**src/rtl/exec_ctrl_seq_if.sv**
```systemverilog
// Bundle between the instruction sequencer, its instruction/result clients
// and the downstream exec_unit. "master" is the sequencer's own view;
// "slave" is the view of the surrounding environment.
interface exec_ctrl_seq_if #(
  parameter int DW = 8,
  parameter int AW = 3,
  parameter int FW = 3
);
  logic          instr_valid;
  logic          instr_ready;
  logic [15:0]   instr;
  logic          ld;
  logic          write;
  logic          en_alu;
  logic          en_mem;
  logic [AW-1:0] addr;
  logic [DW-1:0] indata;
  logic [FW-1:0] f_select;
  logic [DW-1:0] outdata;
  logic          res_valid;
  logic          res_ready;
  logic [DW-1:0] res_data;
  logic          illegal;
  logic          busy;

  modport master (
    input  instr_valid, instr, outdata, res_ready,
    output instr_ready, ld, write, en_alu, en_mem, addr, indata, f_select,
           res_valid, res_data, illegal, busy
  );

  modport slave (
    output instr_valid, instr, outdata, res_ready,
    input  instr_ready, ld, write, en_alu, en_mem, addr, indata, f_select,
           res_valid, res_data, illegal, busy
  );
endinterface

```
**src/rtl/exec_ctrl_seq.sv**
```systemverilog
// Instruction sequencer in front of exec_unit. Accepts one 16-bit instruction
// in IDLE, drives the exec_unit strobes for HOLD_CYCLES cycles, then inserts
// a one-cycle gap (GAP) or a result-handshake phase (RESP, for reads).
module exec_ctrl_seq #(
  parameter int DW          = 8,
  parameter int AW          = 3,
  parameter int FW          = 3,
  parameter int HOLD_CYCLES = 2
) (
  input  logic           clk,
  input  logic           rst_n,
  exec_ctrl_seq_if.master bus
);

  localparam int CW = 4;

  typedef enum logic [1:0] {
    IDLE  = 2'd0,
    DRIVE = 2'd1,
    GAP   = 2'd2,
    RESP  = 2'd3
  } state_t;

  typedef enum logic [2:0] {
    OPC_NOP = 3'b000,
    OPC_LDI = 3'b001,
    OPC_ALU = 3'b010,
    OPC_RD  = 3'b011
  } opc_t;

  state_t        r_state;
  state_t        w_state_nxt;
  opc_t          r_op;
  logic [AW-1:0] r_addr;
  logic [DW-1:0] r_imm;
  logic [CW-1:0] r_cnt;
  logic [DW-1:0] r_res_data;
  logic          r_illegal;

  logic [2:0]    w_opc;
  logic          w_ready;
  logic          w_accept;
  logic          w_exec;
  logic          w_last_drive;

  assign w_opc        = bus.instr[15:13];
  assign w_ready      = rst_n && (r_state == IDLE);
  assign w_accept     = bus.instr_valid && w_ready;
  assign w_exec       = (w_opc == OPC_LDI) || (w_opc == OPC_ALU) || (w_opc == OPC_RD);
  assign w_last_drive = (r_state == DRIVE) && (r_cnt == '0);

  // State register
  always_ff @(posedge clk or negedge rst_n) begin
    if (!rst_n) r_state <= IDLE;
    else        r_state <= w_state_nxt;
  end

  // Next-state decode and exec_unit / handshake outputs
  always_comb begin
    w_state_nxt     = r_state;
    bus.ld          = 1'b0;
    bus.write       = 1'b0;
    bus.en_alu      = 1'b0;
    bus.en_mem      = 1'b0;
    bus.addr        = '0;
    bus.indata      = '0;
    bus.f_select    = '0;
    bus.res_valid   = 1'b0;
    bus.res_data    = r_res_data;
    bus.illegal     = r_illegal;
    bus.busy        = (r_state != IDLE);
    bus.instr_ready = w_ready;

    case (r_state)
      IDLE: begin
        if (w_accept && w_exec) w_state_nxt = DRIVE;
      end
      DRIVE: begin
        bus.addr = r_addr;
        case (r_op)
          OPC_LDI: begin
            bus.ld     = 1'b1;
            bus.write  = 1'b1;
            bus.en_mem = 1'b1;
            bus.indata = r_imm;
          end
          OPC_ALU: begin
            bus.en_alu   = 1'b1;
            bus.f_select = r_imm[FW-1:0];
          end
          OPC_RD: begin
            bus.en_mem = 1'b1;
          end
          default: bus.addr = '0;
        endcase
        if (r_cnt == '0) w_state_nxt = (r_op == OPC_RD) ? RESP : GAP;
      end
      GAP: begin
        w_state_nxt = IDLE;
      end
      RESP: begin
        bus.res_valid = 1'b1;
        if (bus.res_ready) w_state_nxt = IDLE;
      end
      default: w_state_nxt = IDLE;
    endcase
  end

  // Decoded-field capture and DRIVE window down-counter
  always_ff @(posedge clk or negedge rst_n) begin
    if (!rst_n) begin
      r_op   <= OPC_NOP;
      r_addr <= '0;
      r_imm  <= '0;
      r_cnt  <= '0;
    end else if (w_accept && w_exec) begin
      r_op   <= opc_t'(w_opc);
      r_addr <= AW'(bus.instr[12:10]);
      r_imm  <= DW'(bus.instr[7:0]);
      r_cnt  <= CW'(HOLD_CYCLES - 1);
    end else if ((r_state == DRIVE) && (r_cnt != '0)) begin
      r_cnt  <= r_cnt - 1'b1;
    end
  end

  // Read data captured at the edge that ends the last DRIVE cycle
  always_ff @(posedge clk or negedge rst_n) begin
    if (!rst_n)                              r_res_data <= '0;
    else if (w_last_drive && r_op == OPC_RD) r_res_data <= bus.outdata;
  end

  // One-cycle pulse for a dropped illegal opcode
  always_ff @(posedge clk or negedge rst_n) begin
    if (!rst_n) r_illegal <= 1'b0;
    else        r_illegal <= w_accept && w_opc[2];
  end

endmodule

```
**src/flat_wrapper.sv**
```systemverilog
// flat-port wrapper written by rule: the top's interface ports become plain ports
module exec_ctrl_seq_flat 
#(
  parameter int DW          = 8,
  parameter int AW          = 3,
  parameter int FW          = 3,
  parameter int HOLD_CYCLES = 2
)
  (clk, rst_n, bus_instr_valid, bus_instr, bus_outdata, bus_res_ready, bus_instr_ready, bus_ld, bus_write, bus_en_alu, bus_en_mem, bus_addr, bus_indata, bus_f_select, bus_res_valid, bus_res_data, bus_illegal, bus_busy);
  exec_ctrl_seq_if #(.DW(DW), .AW(AW), .FW(FW)) bus_i ();
  input  logic clk;
  input  logic rst_n;
  input wire logic [$bits(bus_i.instr_valid)-1:0] bus_instr_valid;
  input wire logic [$bits(bus_i.instr)-1:0] bus_instr;
  input wire logic [$bits(bus_i.outdata)-1:0] bus_outdata;
  input wire logic [$bits(bus_i.res_ready)-1:0] bus_res_ready;
  output wire logic [$bits(bus_i.instr_ready)-1:0] bus_instr_ready;
  output wire logic [$bits(bus_i.ld)-1:0] bus_ld;
  output wire logic [$bits(bus_i.write)-1:0] bus_write;
  output wire logic [$bits(bus_i.en_alu)-1:0] bus_en_alu;
  output wire logic [$bits(bus_i.en_mem)-1:0] bus_en_mem;
  output wire logic [$bits(bus_i.addr)-1:0] bus_addr;
  output wire logic [$bits(bus_i.indata)-1:0] bus_indata;
  output wire logic [$bits(bus_i.f_select)-1:0] bus_f_select;
  output wire logic [$bits(bus_i.res_valid)-1:0] bus_res_valid;
  output wire logic [$bits(bus_i.res_data)-1:0] bus_res_data;
  output wire logic [$bits(bus_i.illegal)-1:0] bus_illegal;
  output wire logic [$bits(bus_i.busy)-1:0] bus_busy;
  assign bus_i.instr_valid = bus_instr_valid;
  assign bus_i.instr = bus_instr;
  assign bus_i.outdata = bus_outdata;
  assign bus_i.res_ready = bus_res_ready;
  assign bus_instr_ready = bus_i.instr_ready;
  assign bus_ld = bus_i.ld;
  assign bus_write = bus_i.write;
  assign bus_en_alu = bus_i.en_alu;
  assign bus_en_mem = bus_i.en_mem;
  assign bus_addr = bus_i.addr;
  assign bus_indata = bus_i.indata;
  assign bus_f_select = bus_i.f_select;
  assign bus_res_valid = bus_i.res_valid;
  assign bus_res_data = bus_i.res_data;
  assign bus_illegal = bus_i.illegal;
  assign bus_busy = bus_i.busy;
  exec_ctrl_seq #(.DW(DW), .AW(AW), .FW(FW), .HOLD_CYCLES(HOLD_CYCLES)) u_core (.clk(clk), .rst_n(rst_n), .bus(bus_i));
endmodule
```
**config.mk**
```make
export PLATFORM = asap7
export DESIGN_NAME = exec_ctrl_seq_flat
export DESIGN_NICKNAME = d
export VERILOG_FILES = /design/src/rtl/exec_ctrl_seq_if.sv /design/src/rtl/exec_ctrl_seq.sv /design/src/flat_wrapper.sv
export SDC_FILE = /design/constraint.sdc
export NUM_CORES = 1
export LEC_CHECK = 0
export BUFFER_PORTS_ARGS = -buffer_cell BUFx2_ASAP7_75t_R
export CAP_MARGIN = 20
export CORE_MARGIN = 1
export CORE_UTILIZATION = 56
export CORNER = BC
export CTS_BUF_LIST = BUFx8_ASAP7_75t_R BUFx16f_ASAP7_75t_R
export DETAILED_ROUTE_END_ITERATION = 16
export HOLD_SLACK_MARGIN = 10.0
export PLACE_DENSITY = 0.95
export RECOVER_POWER = 25
export SKIP_LAST_GASP = 1
export SYNTH_ARGS = -nofsm -noshare
export SYNTH_HDL_FRONTEND = slang
export SYNTH_SLANG_ARGS = --single-unit
export TNS_END_PERCENT = 20
```
**constraint.sdc**
```tcl
# times in ps, capacitances in fF
create_clock -name clk -period 350 [get_ports clk]
set_input_delay 35 -clock clk [delete_from_list [all_inputs] [get_ports clk]]
set_output_delay 35 -clock clk [all_outputs]
set_load 5 [all_outputs]
```
== Word-level counts from Yosys, hierarchy flattened ==
Index checks and enable logic that the tools add are counted.

* Add/sub/neg operators: 1
* Eq/ne operators: 12
* Multiplexer cells: 20
* Reduce and logical (&&, ||, !) cells: 17

{| class="wikitable"
|+ Operators with widths
! operator !! number
|-
| 8-bit two-way mux || 2
|-
| 3-bit by 2-bit == test with 1-bit output, second input constant || 4
|-
| 3-bit two-way mux || 4
|-
| 1-bit two-way mux || 8
|-
| 4-bit two-way mux || 2
|-
| 2-bit one-hot mux with 4 select lines || 1
|-
| 1-bit logical AND || 7
|-
| 3-bit by 1-bit == test with 1-bit output, second input constant || 2
|-
| 2-bit two-way mux || 3
|-
| 2-bit inequality test, second input constant || 3
|-
| 2-bit == test, second input constant || 2
|-
| 4-bit logical NOT || 1
|-
| 2-bit nonzero test || 2
|-
| 4-bit nonzero test || 1
|-
| 4-bit by 1-bit subtractor with 4-bit output, second input constant || 1
|-
| 3-bit AND reduction || 1
|-
| 3-bit OR reduction || 1
|-
| 2-bit by 1-bit == test with 1-bit output, second input constant || 1
|-
| 2-bit logical NOT || 1
|-
| 1-bit logical OR || 2
|-
| 2-bit OR reduction || 1
|}

* Register bits after elaboration: 29
* Input port bits: 28
* Output and inout port bits: 30
* Word-level logic and storage cells: 57

== Logic depth before layout (Yosys ltp) ==
Gate-level depths: netlist (run 1).

* Depth in word-level cells: 6
* Mapped depth: 6
* Gate-level depth less buffers: 3

== Worst setup path after synthesis (run 1) ==
OpenSTA, ideal clock, no wires.

* Kind: reg-to-output
* From: register u_core.r_op[1]
* To: output port bus_write
* Arrival: 169.5 ps
* Required time: 315.0 ps
* Path slack: 145.5 ps
* Stages on the path, launching flop included: 6
* Path buffers: 2
* Cells stage by stage: DFFASRHQNx1 -> INVx1 -> OR3x1 -> BUFx2 -> INVx1 -> BUFx2

* Longest elaborated chain between the ends: 3

{| class="wikitable"
|+ Ends and longest elaborated chain
! item !! RTL line !! text
|-
| start: declaration || exec_ctrl_seq.sv:33 || <nowiki>opc_t r_op;</nowiki>
|-
| start signal: assignment || exec_ctrl_seq.sv:117 || <nowiki>r_op <= opc_t'(w_opc);</nowiki>
|-
| 3-bit by 1-bit == test with 1-bit output || - ||
|-
| 1-bit two-way mux (2 in a row) || - ||
|-
| end: declaration || flat_wrapper.sv:19 || <nowiki>output wire logic [$bits(bus_i.write)-1:0] bus_write;</nowiki>
|}

No other way between the ends.

== Final worst setup path (run 1) ==
* From: register u_core.r_state[0]
* To: output port bus_ld

* Longest elaborated chain between the ends: 2

{| class="wikitable"
|+ Ends and longest elaborated chain
! item !! RTL line !! text
|-
| start: declaration || exec_ctrl_seq.sv:31 || <nowiki>state_t r_state;</nowiki>
|-
| start signal: assignment || exec_ctrl_seq.sv:55 || <nowiki>else r_state <= w_state_nxt;</nowiki>
|-
| 2-bit by 1-bit == test with 1-bit output || exec_ctrl_seq.sv:74 || <nowiki>case (r_state)</nowiki>
|-
| 1-bit two-way mux || exec_ctrl_seq.sv:74 ||
|-
| end: declaration || flat_wrapper.sv:18 || <nowiki>output wire logic [$bits(bus_i.ld)-1:0] bus_ld;</nowiki>
|}

No other way between the ends.

==> results of run 1 <==
[Yosys cell counts (2+ instances only)]
cell type and count:
INVx1_ASAP7_75t_R 34, DFFASRHQNx1_ASAP7_75t_R 29, NOR2x1_ASAP7_75t_R 16, AO21x2_ASAP7_75t_R 14, AND4x1_ASAP7_75t_R 12, AND5x1_ASAP7_75t_R 10
AND2x2_ASAP7_75t_R 7, AO21x1_ASAP7_75t_R 6, AND3x1_ASAP7_75t_R 5, BUFx2_ASAP7_75t_R 5, OA31x2_ASAP7_75t_R 3, OR4x1_ASAP7_75t_R 3
AOI21x1_ASAP7_75t_R 2, BUFx3_ASAP7_75t_R 2, BUFx6f_ASAP7_75t_R 2, NAND2x1_ASAP7_75t_R 2, OA21x2_ASAP7_75t_R 2, OR2x2_ASAP7_75t_R 2
OR3x1_ASAP7_75t_R 2
[state kept, by name, indices dropped and copies added, names as in the netlist]
name and count:
u_core.r_cnt 4, u_core.r_addr 3, u_core.bus.illegal 1, u_core.r_imm 8
u_core.r_state 2, u_core.bus.res_data 8, u_core.r_op 3
[worst paths after layout]
path,depth (start not counted),to,startpoint,slack (ps)
max,4,bus_ld,u_core.r_state[0]$_DFFE_PN0P_,88
min,1,u_core.bus.res_data[3]$_DFFE_PN0P_,rst_n,12
max reg2reg,3,u_core.r_imm[2]$_DFFE_PN0P_,u_core.r_state[0]$_DFFE_PN0P_,147
min reg2reg,1,u_core.bus.res_data[4]$_DFFE_PN0P_,u_core.bus.res_data[4]$_DFFE_PN0P_,41
max in group asynchronous,1,u_core.r_cnt[3]$_DFFE_PN0P_,rst_n,314
min in group clk,2,u_core.bus.illegal$_DFF_PN0_,bus_instr[15],14
[through the flow]
step                cells  hold slack, ps  area [um^2]  utilization
floorplan             197           18.10        24.67            -
finish                296           11.93        30.36       0.7607
global placement      288           39.87        29.07       0.7285
detailed placement    288           39.86        29.07       0.7285
global route          296           12.30        30.36       0.7607
CTS                   296           13.48        30.36       0.7607
[critical path, stage by stage (launching register included)]
cell and delay, ps:
DFFASRHQNx1_ASAP7_75t_R 76, OR2x2_ASAP7_75t_R 29, OR3x1_ASAP7_75t_R 45, INVx1_ASAP7_75t_R 17, BUFx2_ASAP7_75t_R 22
[power by group]
group	switching [mW]	internal, mW
sequential	0.0544	0.189
clock	0.0459	0.0908
combinational	0.178	0.128
[layout make-up]
| class | instances | area share |
|---|---|---|
| well taps | 46 | 0.04419 |
| clock buffers | 7 | 0.04035 |
| multi-input cells | 94 | 0.3266 |
| tie cells | 29 | 0.04179 |
| clock inverters | 1 | 0.001921 |
| inverters | 35 | 0.05091 |
| flip-flops and latches | 29 | 0.3622 |
| repair buffers | 55 | 0.1321 |
[metal layers]
| metal | share of wire | wire (um) |
|---|---|---|
| M6 | 0 | 0 |
| M7 | 0 | 0 |
| M4 | 0.13 | 59 |
| M3 | 0.49 | 226 |
| M5 | 0.050 | 23 |
| M2 | 0.33 | 150 |
[cell families (layout without fill, tap and decap cells)]
kind of cell | count (synthesis) | count (layout)
simple gates | 63 | 63
buf+inv | 45 | 98
compound gates | 31 | 31
flops | 29 | 29
other cells | 1 | 29
==> results summary, run 1 <==
The run finished with clean final reports. At the pin with the least slew margin, the transition time is 102.1 ps. The number of instances in the synthesized netlist is about 170. The M2 usage is 0.1665.

The number of buffers created by CTS is 5. The synthesized netlist contains 30 unique library cells. Of the total synthesized cell area, the portion taken by XOR and XNOR cells is 0.

The maximum number of pins on one net before global-route repair is 32. In the layout the commonest cells are BUFx2_ASAP7_75t_R, INVx1_ASAP7_75t_R, DFFASRHQNx1_ASAP7_75t_R, TIEHIx1_ASAP7_75t_R, NOR2x1_ASAP7_75t_R. For this configuration, the core starts out at a cell density of 0.5875. The maximum level of the CTS H-tree is 2. The number of global-route vias before repair is 1,818.

The width of the chip came out at about 8.5 um. In the global route stage, overall resource usage came out at 0.08659. For this block, the initial DRC count from the detailed router was 27.

The global-route wire length before repair came out at 762 um. The upper clock frequency limit came out at 3.812 GHz. The leakage power of the design is 14.08 nW. By area the synthesized netlist is led by DFFASRHQNx1_ASAP7_75t_R, INVx1_ASAP7_75t_R, AO21x2_ASAP7_75t_R, NOR2x1_ASAP7_75t_R, AND4x1_ASAP7_75t_R. The biggest fanout along the worst timing path came out at 15.

The DRC violation count after routing came out at 0. Total power for the finished layout comes to 685.9 uW. STA classifies the critical path startpoint as a register. The buffers inserted during post-CTS setup optimization came out at 0. The max-slew headroom at the worst pin came out at 0.6811. The number of gates resized after CTS was 0. The later pin in the worst-skew pair is clocked with a latency of 35 ps. The mean cell area of the mapped netlist came out at 0.1387 um^2. The fraction of the mapped netlist area in simple logic gates came out at 0.2705. The floorplan has 23 rows. The number of buffers added on ports came out at 55. The combined area of the multi-input logic cells came out at between 9 and 10 um^2.

The M3 track demand over resource in global routing is 0.1760. The final worst-path cycle share came out at 0.7495. The area enclosed by the die boundary came out at 71.74 um^2. The clock skew is ~1.3 ps. The final critical path time including I/O delays and setup is 262.3 ps. The post-synthesis register bit count came out at 29. The worst slack at placement is around 130 ps. The total of fill cells in the finished design came out at 217.

The register cell area after layout is 10.99 um^2. Counting every sink on the clock net gives 29. Hold repair after CTS inserted 0 buffers. The M4 capacity usage during global routing came out at 0.05282.

Using the TritonRoute via totals, the vias-per-cell ratio works out to 6.108. The max-cap violation count is 0. In the final timing run, aggregate negative setup slack is 0 ps. The power per standard cell area came out at 22,590 mW/mm^2. The antenna diode count came out at 0. The placeable core region is 39.91 um^2. The final-report max-slew violation count is 0. Among all flip-flop cells after synthesis, the most frequent one is DFFASRHQNx1_ASAP7_75t_R. The endpoint required time on the critical path is 315 ps.

The worst setup path category is register to output pin. The fraction of layout cells with a size suffix above 1 is 0.3880. The maximum count of clock buffers along a single path came out at 2.

In this run the most used layer during global routing was M3. Leaving out fill and tap cells, the most frequent cell in the layout is BUFx2_ASAP7_75t_R. Data arrives at the worst endpoint at 227 ps. The register clock-pin slew on the reported worst setup and hold paths is 10 ps. For this run, the number of Yosys warnings is 1.

The final setup violation count came out at 0. The final wirelength is 460 um. The maximum VDD drop is 6.711 mV. The share of synthesized flip-flops with an asynchronous set or reset is 1.000. The count of pins on the block boundary is 58. The share of synthesized area occupied by flip-flops and latches came out at 0.4689. The synthesized cell area is around 23 um^2. The die span in y came out at approximately 8.5 um. By area, the combinational part of the netlist is dominated by simple AND/OR/NAND/NOR gates.

The biggest area consumer among synthesized cells is DFFASRHQNx1_ASAP7_75t_R. TritonCTS built the clock tree. The critical path endpoint category is an output pin.

The iteration count of the initial detailed-routing pass is 3. Routability-driven placement finished with a final weighted congestion of around 0.51. Setup repair after global routing left no endpoint under its margin.

In this run the clock root is driven by a BUFx8_ASAP7_75t_R. After the last flow step, the layout net total stands at 277. The compound-cell area share of the yosys netlist is 0.1524. The worst hold path belongs to the class input port to async pin. After global routing the overflow that remains totals 0. After legalization and detailed placement, the total HPWL measured between 300 and 400 um. After detailed routing, the average wire length per cell comes to 1.554 um. The final number of hold-violating endpoints is 0.

The share of synthesized area in the top cell type comes to 0.4689. The synthesis-to-layout area growth came out at 29.48%. The post-route antenna net violation count is 0. The adder-cell share of the synthesized area came out at 0.

The worst path meets setup with 87.66 ps of slack. The count of vias placed by the detailed router came out at 1,808.
No activity file was read; power rests on OpenSTA's default activity.
==> inputs of run 2 (changes only) <==
Settings changed: CORE_UTILIZATION 56 to 47, PLACE_DENSITY 0.95 to 0.86.
Clock period 350 ps to 230 ps, I/O delays scaled along.
==> run 2 against run 1 <==
Effect of this change: clock skew is essentially flat; utilization decreased by 9.5 points; worst setup slack worse by 76 ps; flip-flop and latch count stayed put; largest cell class unchanged; highest routed layer unchanged.
==> results summary, run 2 (synthesized netlist as in run 1, its figures left out) <==
The fraction of power spent switching nets is 0.4099 (was 0.4061). The critical path endpoint category is an output pin (unchanged). The sum of overflow across all layers after global routing is 0 (unchanged). The worst slack at placement is 33.50 ps (was 125.2 ps). The width of the chip came out at 9.062 um (was 8.470 um). The flop-to-flop setup slack came out at 43 ps (was 147 ps). The number of buffers added on ports was 55 (unchanged). The max-cap violation count is 0 (unchanged). The count of pins on the block boundary is 58 (unchanged).

The placed instance count is 295 (was 288). The leakage power of the design is 14.89 nW (was 14.08 nW). The max-slew headroom at the worst pin is 0.6920 (was 0.6811).

The average wire per cell in the routed design was 1.578 um (was 1.554 um). The core occupancy in the finished layout was 0.6662 (was 0.7607). The number of global-route vias before repair is 1,749 (was 1,818). The post-route setup TNS is 0 ps (unchanged). The antenna diode count came out at 0 (unchanged). The die span in y is 9.062 um (was 8.470 um).

The placeable core region came out at 47.39 um^2 (was 39.91 um^2). The number of DRC violations after detailed-routing iteration 0 is 25 (was 27). The final-report max-slew violation count came to 0 (unchanged). RSZ-0062 raised after global routing: false (unchanged). The final worst slack is 12.08 ps (was 87.66 ps).

The final number of hold-violating endpoints came out at 0 (unchanged). The internal power summed over all cells came out at 623.4 uW (was 407.3 uW). The register clock-pin slew on the reported worst setup and hold paths came to 11 ps (was 10 ps).

The iteration count of the initial detailed-routing pass is 4 (was 3). The total clock sinks is 29 (unchanged). The number of buffers created by CTS is 5 (unchanged). The clock root buffer is BUFx8_ASAP7_75t_R (unchanged). The maximum count of clock buffers along a single path was 2 (unchanged). The path class of the lowest-slack min-delay path is input port to register (was input port to async pin). The biggest fanout along the worst timing path came out at 9 (was 15).

The final standard cell count with taps included and fillers excluded came out at 315 (was 296). The area enclosed by the die boundary is 82.12 um^2 (was 71.74 um^2). The layout net count is 292 (was 277).

The detailed-route vias per instance was 5.971 (was 6.108). The maximum VDD drop came to 5.220 mV (was 6.711 mV). The final wirelength came out at 497 um (was 460 um). The design area was 31.57 um^2 (was 30.36 um^2). The pin slew with the least headroom to its limit came out at 98.56 ps (was 102.1 ps). The total routing usage reported by global routing is 0.07778 (was 0.08659). The most common cell after layout, fill and taps aside is BUFx2_ASAP7_75t_R (unchanged).

The source-to-sink clock delay at the later pin of the worst-skew pair is 35 ps (about the same). The cell with the biggest individual delay on the critical path is DFFASRHQNx1_ASAP7_75t_R (unchanged). The HPWL reported at the end of detailed placement is 357.3 um (was 349.2 um). Series of cell instances along the critical path: OR2x2, OR3x1, INVx1, BUFx2 (unchanged). The stage delay of the slowest cell on the critical path came out at 49 ps (was 76 ps). The post-route antenna net violation count is 0 (unchanged). The CTS tree is built (unchanged). The standard cell area after detailed placement is 29.45 um^2 (was 29.07 um^2). The maximum number of pins on one net before global-route repair came to 31 (was 32). The clock network power share is 0.182 (was 0.199). The data arrival time of the critical path came out at 195 ps (was 227 ps). The proportion of power drawn by flip-flops and latches is 0.328 (was 0.354). The power per standard cell area came to 33,460 mW/mm^2 (was 22,590 mW/mm^2). Status: finished, final reports clean (unchanged). The maximum level of the CTS H-tree came to 2 (unchanged).

Derived from the worst setup path, the maximum achievable clock frequency is roughly 4.6 GHz. The clock skew is 1.287 ps (was 1.324 ps). Most frequent cells in the layout: BUFx2_ASAP7_75t_R, INVx1_ASAP7_75t_R, DFFASRHQNx1_ASAP7_75t_R, TIEHIx1_ASAP7_75t_R, NOR2x1_ASAP7_75t_R (unchanged). The starting density of the core is 0.4948 (was 0.5875). The DRC violation count after routing came out at 0 (unchanged). The combinational group share of total power is 0.490 (was 0.447). The worst setup path category was register to output pin (unchanged). The final critical path time including I/O delays and setup came out at 217.9 ps.

The switching power is 433.0 uW (was 278.5 uW). The global-route wire length before repair is 784 um (was 762 um). The number of cell rows is 25 (was 23).

The final estimated routing congestion in global placement is 0.5150 (was 0.5074). The fraction of layout cells with a size suffix above 1 was 0.4189 (was 0.3880). The synthesis-to-layout area growth was 34.64% (was 29.48%). The final setup violation count is 0 (unchanged). The endpoint required time on the critical path is 207 ps (was 315 ps). The nature of the critical path startpoint was a register (unchanged). The final worst-path cycle share is 0.9475. The count of vias placed by the detailed router came out at 1,881 (was 1,808).
==> run 2: cell types whose count changed in the layout (fill, tap and decap cells not counted) <==
cell / change
INVx3_ASAP7_75t_R: +1
INVx1_ASAP7_75t_R: +1
INVx2_ASAP7_75t_R: -1
BUFx8_ASAP7_75t_R: -1
BUFx6f_ASAP7_75t_R: +1
BUFx3_ASAP7_75t_R: +3
BUFx2_ASAP7_75t_R: +11
==> run 2: power by group through the flow <==
stage          registers (mW)  logic (mW)  clock network, mW
3_5_place_dp            0.362       0.489                  0
3_3_place_gp            0.360       0.484                  0
4_1_cts                 0.347       0.517              0.194
6_report                0.346       0.518              0.192
2_1_floorplan           0.346       0.407                  0
5_1_grt                 0.351       0.539              0.199
==> run 2: metrics by stage <==
stage                     hold slack (ps)  total power, mW
after detailed placement            38.69           0.8503
after global placement              38.42           0.8438
final                               10.27            1.056
after floorplan                     6.097           0.7532
after CTS                           10.02            1.058
after global routing                10.02            1.089
==> run 2: path summary, 6_finish.rpt <==
path | start | endpoint | cells after the start
max | u_core.r_op[0]$_DFFE_PN0P_ | bus_write | 4
min | bus_instr[4] | u_core.r_imm[4]$_DFFE_PN0P_ | 3
max reg2reg | u_core.r_state[1]$_DFFE_PN0P_ | u_core.r_imm[5]$_DFFE_PN0P_ | 5
min reg2reg | u_core.bus.res_data[4]$_DFFE_PN0P_ | u_core.bus.res_data[4]$_DFFE_PN0P_ | 1
max in group asynchronous | rst_n | u_core.bus.res_data[5]$_DFFE_PN0P_ | 3
min in group asynchronous | rst_n | u_core.r_cnt[2]$_DFFE_PN0P_ | 3
==> run 2: what timing repair did <==
| action | CTS | global route |
|---|---|---|
| endpoints found under the hold margin | 5 | 6 |
| gates resized for setup | 0 | 0 |
| hold buffers | 5 | 5 |
| setup buffers | 2 | 0 |
| endpoints found under the setup margin | 10 | 0 |
==> run 2: per-layer routing <==
metal	wire (um)	GRT usage
M3	243	0.1564
M4	61	0.04498
M7	0	0
M5	24	0.02543
M2	168	0.1537
M6	0	0
==> run 2: cell type report <==
class,instances,area (um^2)
fill,272,15.82
sequential,29,10.99
multi-input combinational,94,9.914
timing repair buffer,70,5.220
inverter,35,1.545
tap,50,1.458
tie,29,1.268
clock buffer,6,1.050
clock inverter,2,0.1166
==> run 2: critical path: cells and delay by family, from the launching register on <==
kind	cells	cell delay [ps]
buffers and inverters	2	39
DFF	1	49
and+or+nand+nor	2	69
==> inputs of run 3 (changes only) <==
Settings changed: CORE_UTILIZATION 47 to 45, PLACE_DENSITY 0.86 to unset, PLACE_DENSITY_LB_ADDON set to 0.15.
==> run 3 against run 2 <==
Effect of this change: clock-buffer cell count did not move; non-clock buffer count did not move; first-iteration DRC count fell by 36%; worst setup slack improved by 4.6 ps; largest cell class unchanged; clock power barely moved.
==> results summary, run 3 (synthesized netlist as in run 1, its figures left out) <==
The power per standard cell area is 33,300 mW/mm^2 (was 33,460 mW/mm^2). The source-to-sink clock delay at the later pin of the worst-skew pair came out at 35 ps (about the same). The final-report max-slew violation count was 0 (unchanged). The synthesis-to-layout area growth came to 35.01% (was 34.64%). The biggest fanout along the worst timing path was 9 (unchanged). The M2 usage came out at 0.1457 (was 0.1537). The register clock-pin slew on the reported worst setup and hold paths came to 11 ps (about the same). The endpoint required time on the critical path came out at 207 ps (about the same). The average wire per cell in the routed design is 1.571 um (was 1.578 um). RSZ-0062 raised after global routing: false (unchanged). The die span in y is 9.217 um (was 9.062 um). Status: finished, final reports clean (unchanged). The antenna diode count is 0 (unchanged). The number of buffers added on ports is 55 (unchanged). The starting density of the core is 0.4650 (was 0.4948).

The total clock sinks came out at 29 (unchanged). The iteration count of the initial detailed-routing pass is 2 (was 4). The cell depth of the worst hold path came out at 3 (unchanged). The final critical path time including I/O delays and setup is 213.3 ps (was 217.9 ps).

The busiest layer in global routing is M3 (unchanged). The maximum level of the CTS H-tree came out at 2 (unchanged). The HPWL reported at the end of detailed placement is 355.6 um (was 357.3 um). The core occupancy in the finished layout is 0.6278 (was 0.6662). The cell with the biggest individual delay on the critical path is DFFASRHQNx1_ASAP7_75t_R (unchanged). The maximum count of clock buffers along a single path came out at 2 (unchanged). The data arrival time of the critical path is 190 ps (was 195 ps). The pin slew with the least headroom to its limit was 97.67 ps (was 98.56 ps). The path class of the lowest-slack min-delay path was input port to register (unchanged). The final setup violation count came out at 0 (unchanged). The clock skew came out at 1.464 ps (was 1.287 ps). The detailed-route vias per instance is 5.962 (was 5.971). The number of buffers created by CTS came out at 5 (unchanged). The number of cell rows came out at 26 (was 25). The number of global-route vias before repair is 1,817 (was 1,749). The CTS tree was built (unchanged). The clock root buffer is BUFx8_ASAP7_75t_R (unchanged). The maximum number of pins on one net before global-route repair came out at 31 (unchanged). The M3 track demand over resource in global routing is 0.1489 (was 0.1564). The DRC violation count after routing was 0 (unchanged). The flop-to-flop setup slack is 42 ps (was 43 ps).

The layout net count came out at 292 (unchanged). The total routing usage reported by global routing is 0.07427 (was 0.07778). The placeable core region came to 50.42 um^2 (was 47.39 um^2). The stage delay of the slowest cell on the critical path came out at 54 ps (was 49 ps). The count of vias placed by the detailed router is 1,890 (was 1,881).

The post-route setup TNS came to 0 ps (unchanged). Series of cell instances along the critical path: OR2x2, OR3x2, INVx1, BUFx2 (was OR2x2, OR3x1, INVx1, BUFx2). Most frequent cells in the layout: BUFx2_ASAP7_75t_R, INVx1_ASAP7_75t_R, DFFASRHQNx1_ASAP7_75t_R, TIEHIx1_ASAP7_75t_R, NOR2x1_ASAP7_75t_R (unchanged). The post-route antenna net violation count is 0 (unchanged). The nature of the critical path startpoint is a register (unchanged). The upper clock frequency limit was 4.688 GHz (was 4.589 GHz).

The max-slew headroom at the worst pin is 0.6948 (was 0.6920). The sum of overflow across all layers after global routing is 0 (unchanged). The max-cap violation count came to 0 (unchanged).

The width of the chip came out at 9.217 um (was 9.062 um). The global-route wire length before repair came to 808 um (was 784 um). The area enclosed by the die boundary is 84.95 um^2 (was 82.12 um^2). The count of pins on the block boundary is 58 (unchanged). The final wirelength came out at 498 um (was 497 um). The worst setup path category was register to output pin (unchanged). The depth of the worst register-to-register path came out at 5 (unchanged). The final number of hold-violating endpoints came out at 0 (unchanged).

The most common cell after layout, fill and taps aside is BUFx2_ASAP7_75t_R (unchanged). The final estimated routing congestion in global placement came out at 0.5364 (was 0.5150). The final worst-path cycle share came out at 0.9274 (was 0.9475). The critical path endpoint category is an output pin (unchanged).

The leakage power of the design is 14.96 nW (was 14.89 nW). The fraction of layout cells with a size suffix above 1 is 0.4226 (was 0.4189). The number of DRC violations after detailed-routing iteration 0 came out at 16 (was 25). The M4 capacity usage during global routing was 0.04089 (was 0.04498). The maximum VDD drop came out at 5.440 mV (was 5.220 mV).
run 3: cell types whose count changed in the layout (fill, tap and decap cells not counted):
cell,change
OR3x2_ASAP7_75t_R,+1
OR3x1_ASAP7_75t_R,-1
BUFx2_ASAP7_75t_R,-1
BUFx3_ASAP7_75t_R,+1
run 3: repair_timing:
item,in CTS,in global routing
endpoints found under the hold margin,8,1
setup buffers,2,0
gates resized for setup,0,1
hold buffers,8,1
setup endpoints to repair,10,2
run 3: where the power goes:
| part | switching [mW] | total [mW] | leakage (nW) | internal, mW |
|---|---|---|---|---|
| Sequential | 0.0617 | 0.348 | 3.20 | 0.287 |
| Clock | 0.0712 | 0.192 | 0.978 | 0.121 |
| Combinational | 0.297 | 0.514 | 10.8 | 0.216 |
| Total | 0.430 | 1.05 | 15.0 | 0.624 |
run 3: path summary, 6_finish.rpt:
kind                                                     from                                 end
setup reg to reg                u_core.r_state[1]$_DFFE_PN0P_         u_core.r_imm[5]$_DFFE_PN0P_
setup / recovery                u_core.r_state[0]$_DFFE_PN0P_                              bus_ld
hold reg to reg            u_core.bus.res_data[4]$_DFFE_PN0P_  u_core.bus.res_data[4]$_DFFE_PN0P_
min in group asynchronous                               rst_n         u_core.r_cnt[2]$_DFFE_PN0P_
hold / removal                                   bus_instr[2]         u_core.r_imm[2]$_DFFE_PN0P_
max in group asynchronous                               rst_n         u_core.r_imm[6]$_DFFE_PN0P_
run 3: cell type report:
type	count	area, um^2
fill	296	18.76
sequential	29	10.99
multi-input combinational	94	9.929
timing repair buffer	70	5.234
inverter	35	1.545
tap	52	1.516
tie	29	1.268
clock buffer	6	1.050
clock inverter	2	0.1166
run 3: layer usage:
layer	routed length, um	share of wire
M2	182	0.37
M3	241	0.48
M4	53	0.11
M5	21	0.042
M6	0	0
M7	0	0
run 3: worst max-delay path: cells and delay by family, from the launching register on:
family | cells | cell delay [ps]
buffers and inverters | 2 | 35
flip-flops | 1 | 54
AND/OR/NAND/NOR | 2 | 63
run 3: per-stage QoR:
stage                     setup WS (ps)  area (um^2)  power (mW)  hold slack, ps  std cells
after floorplan                   37.52        24.67      0.7532           6.097        197
after global placement            35.86        29.60      0.8462           39.36        298
after detailed placement          34.88        29.60      0.8485           39.14        298
after CTS                         4.666        31.58       1.057           10.21        316
after global routing              10.89        31.65       1.089           10.03        317
final                             16.71        31.65       1.054           10.40        317
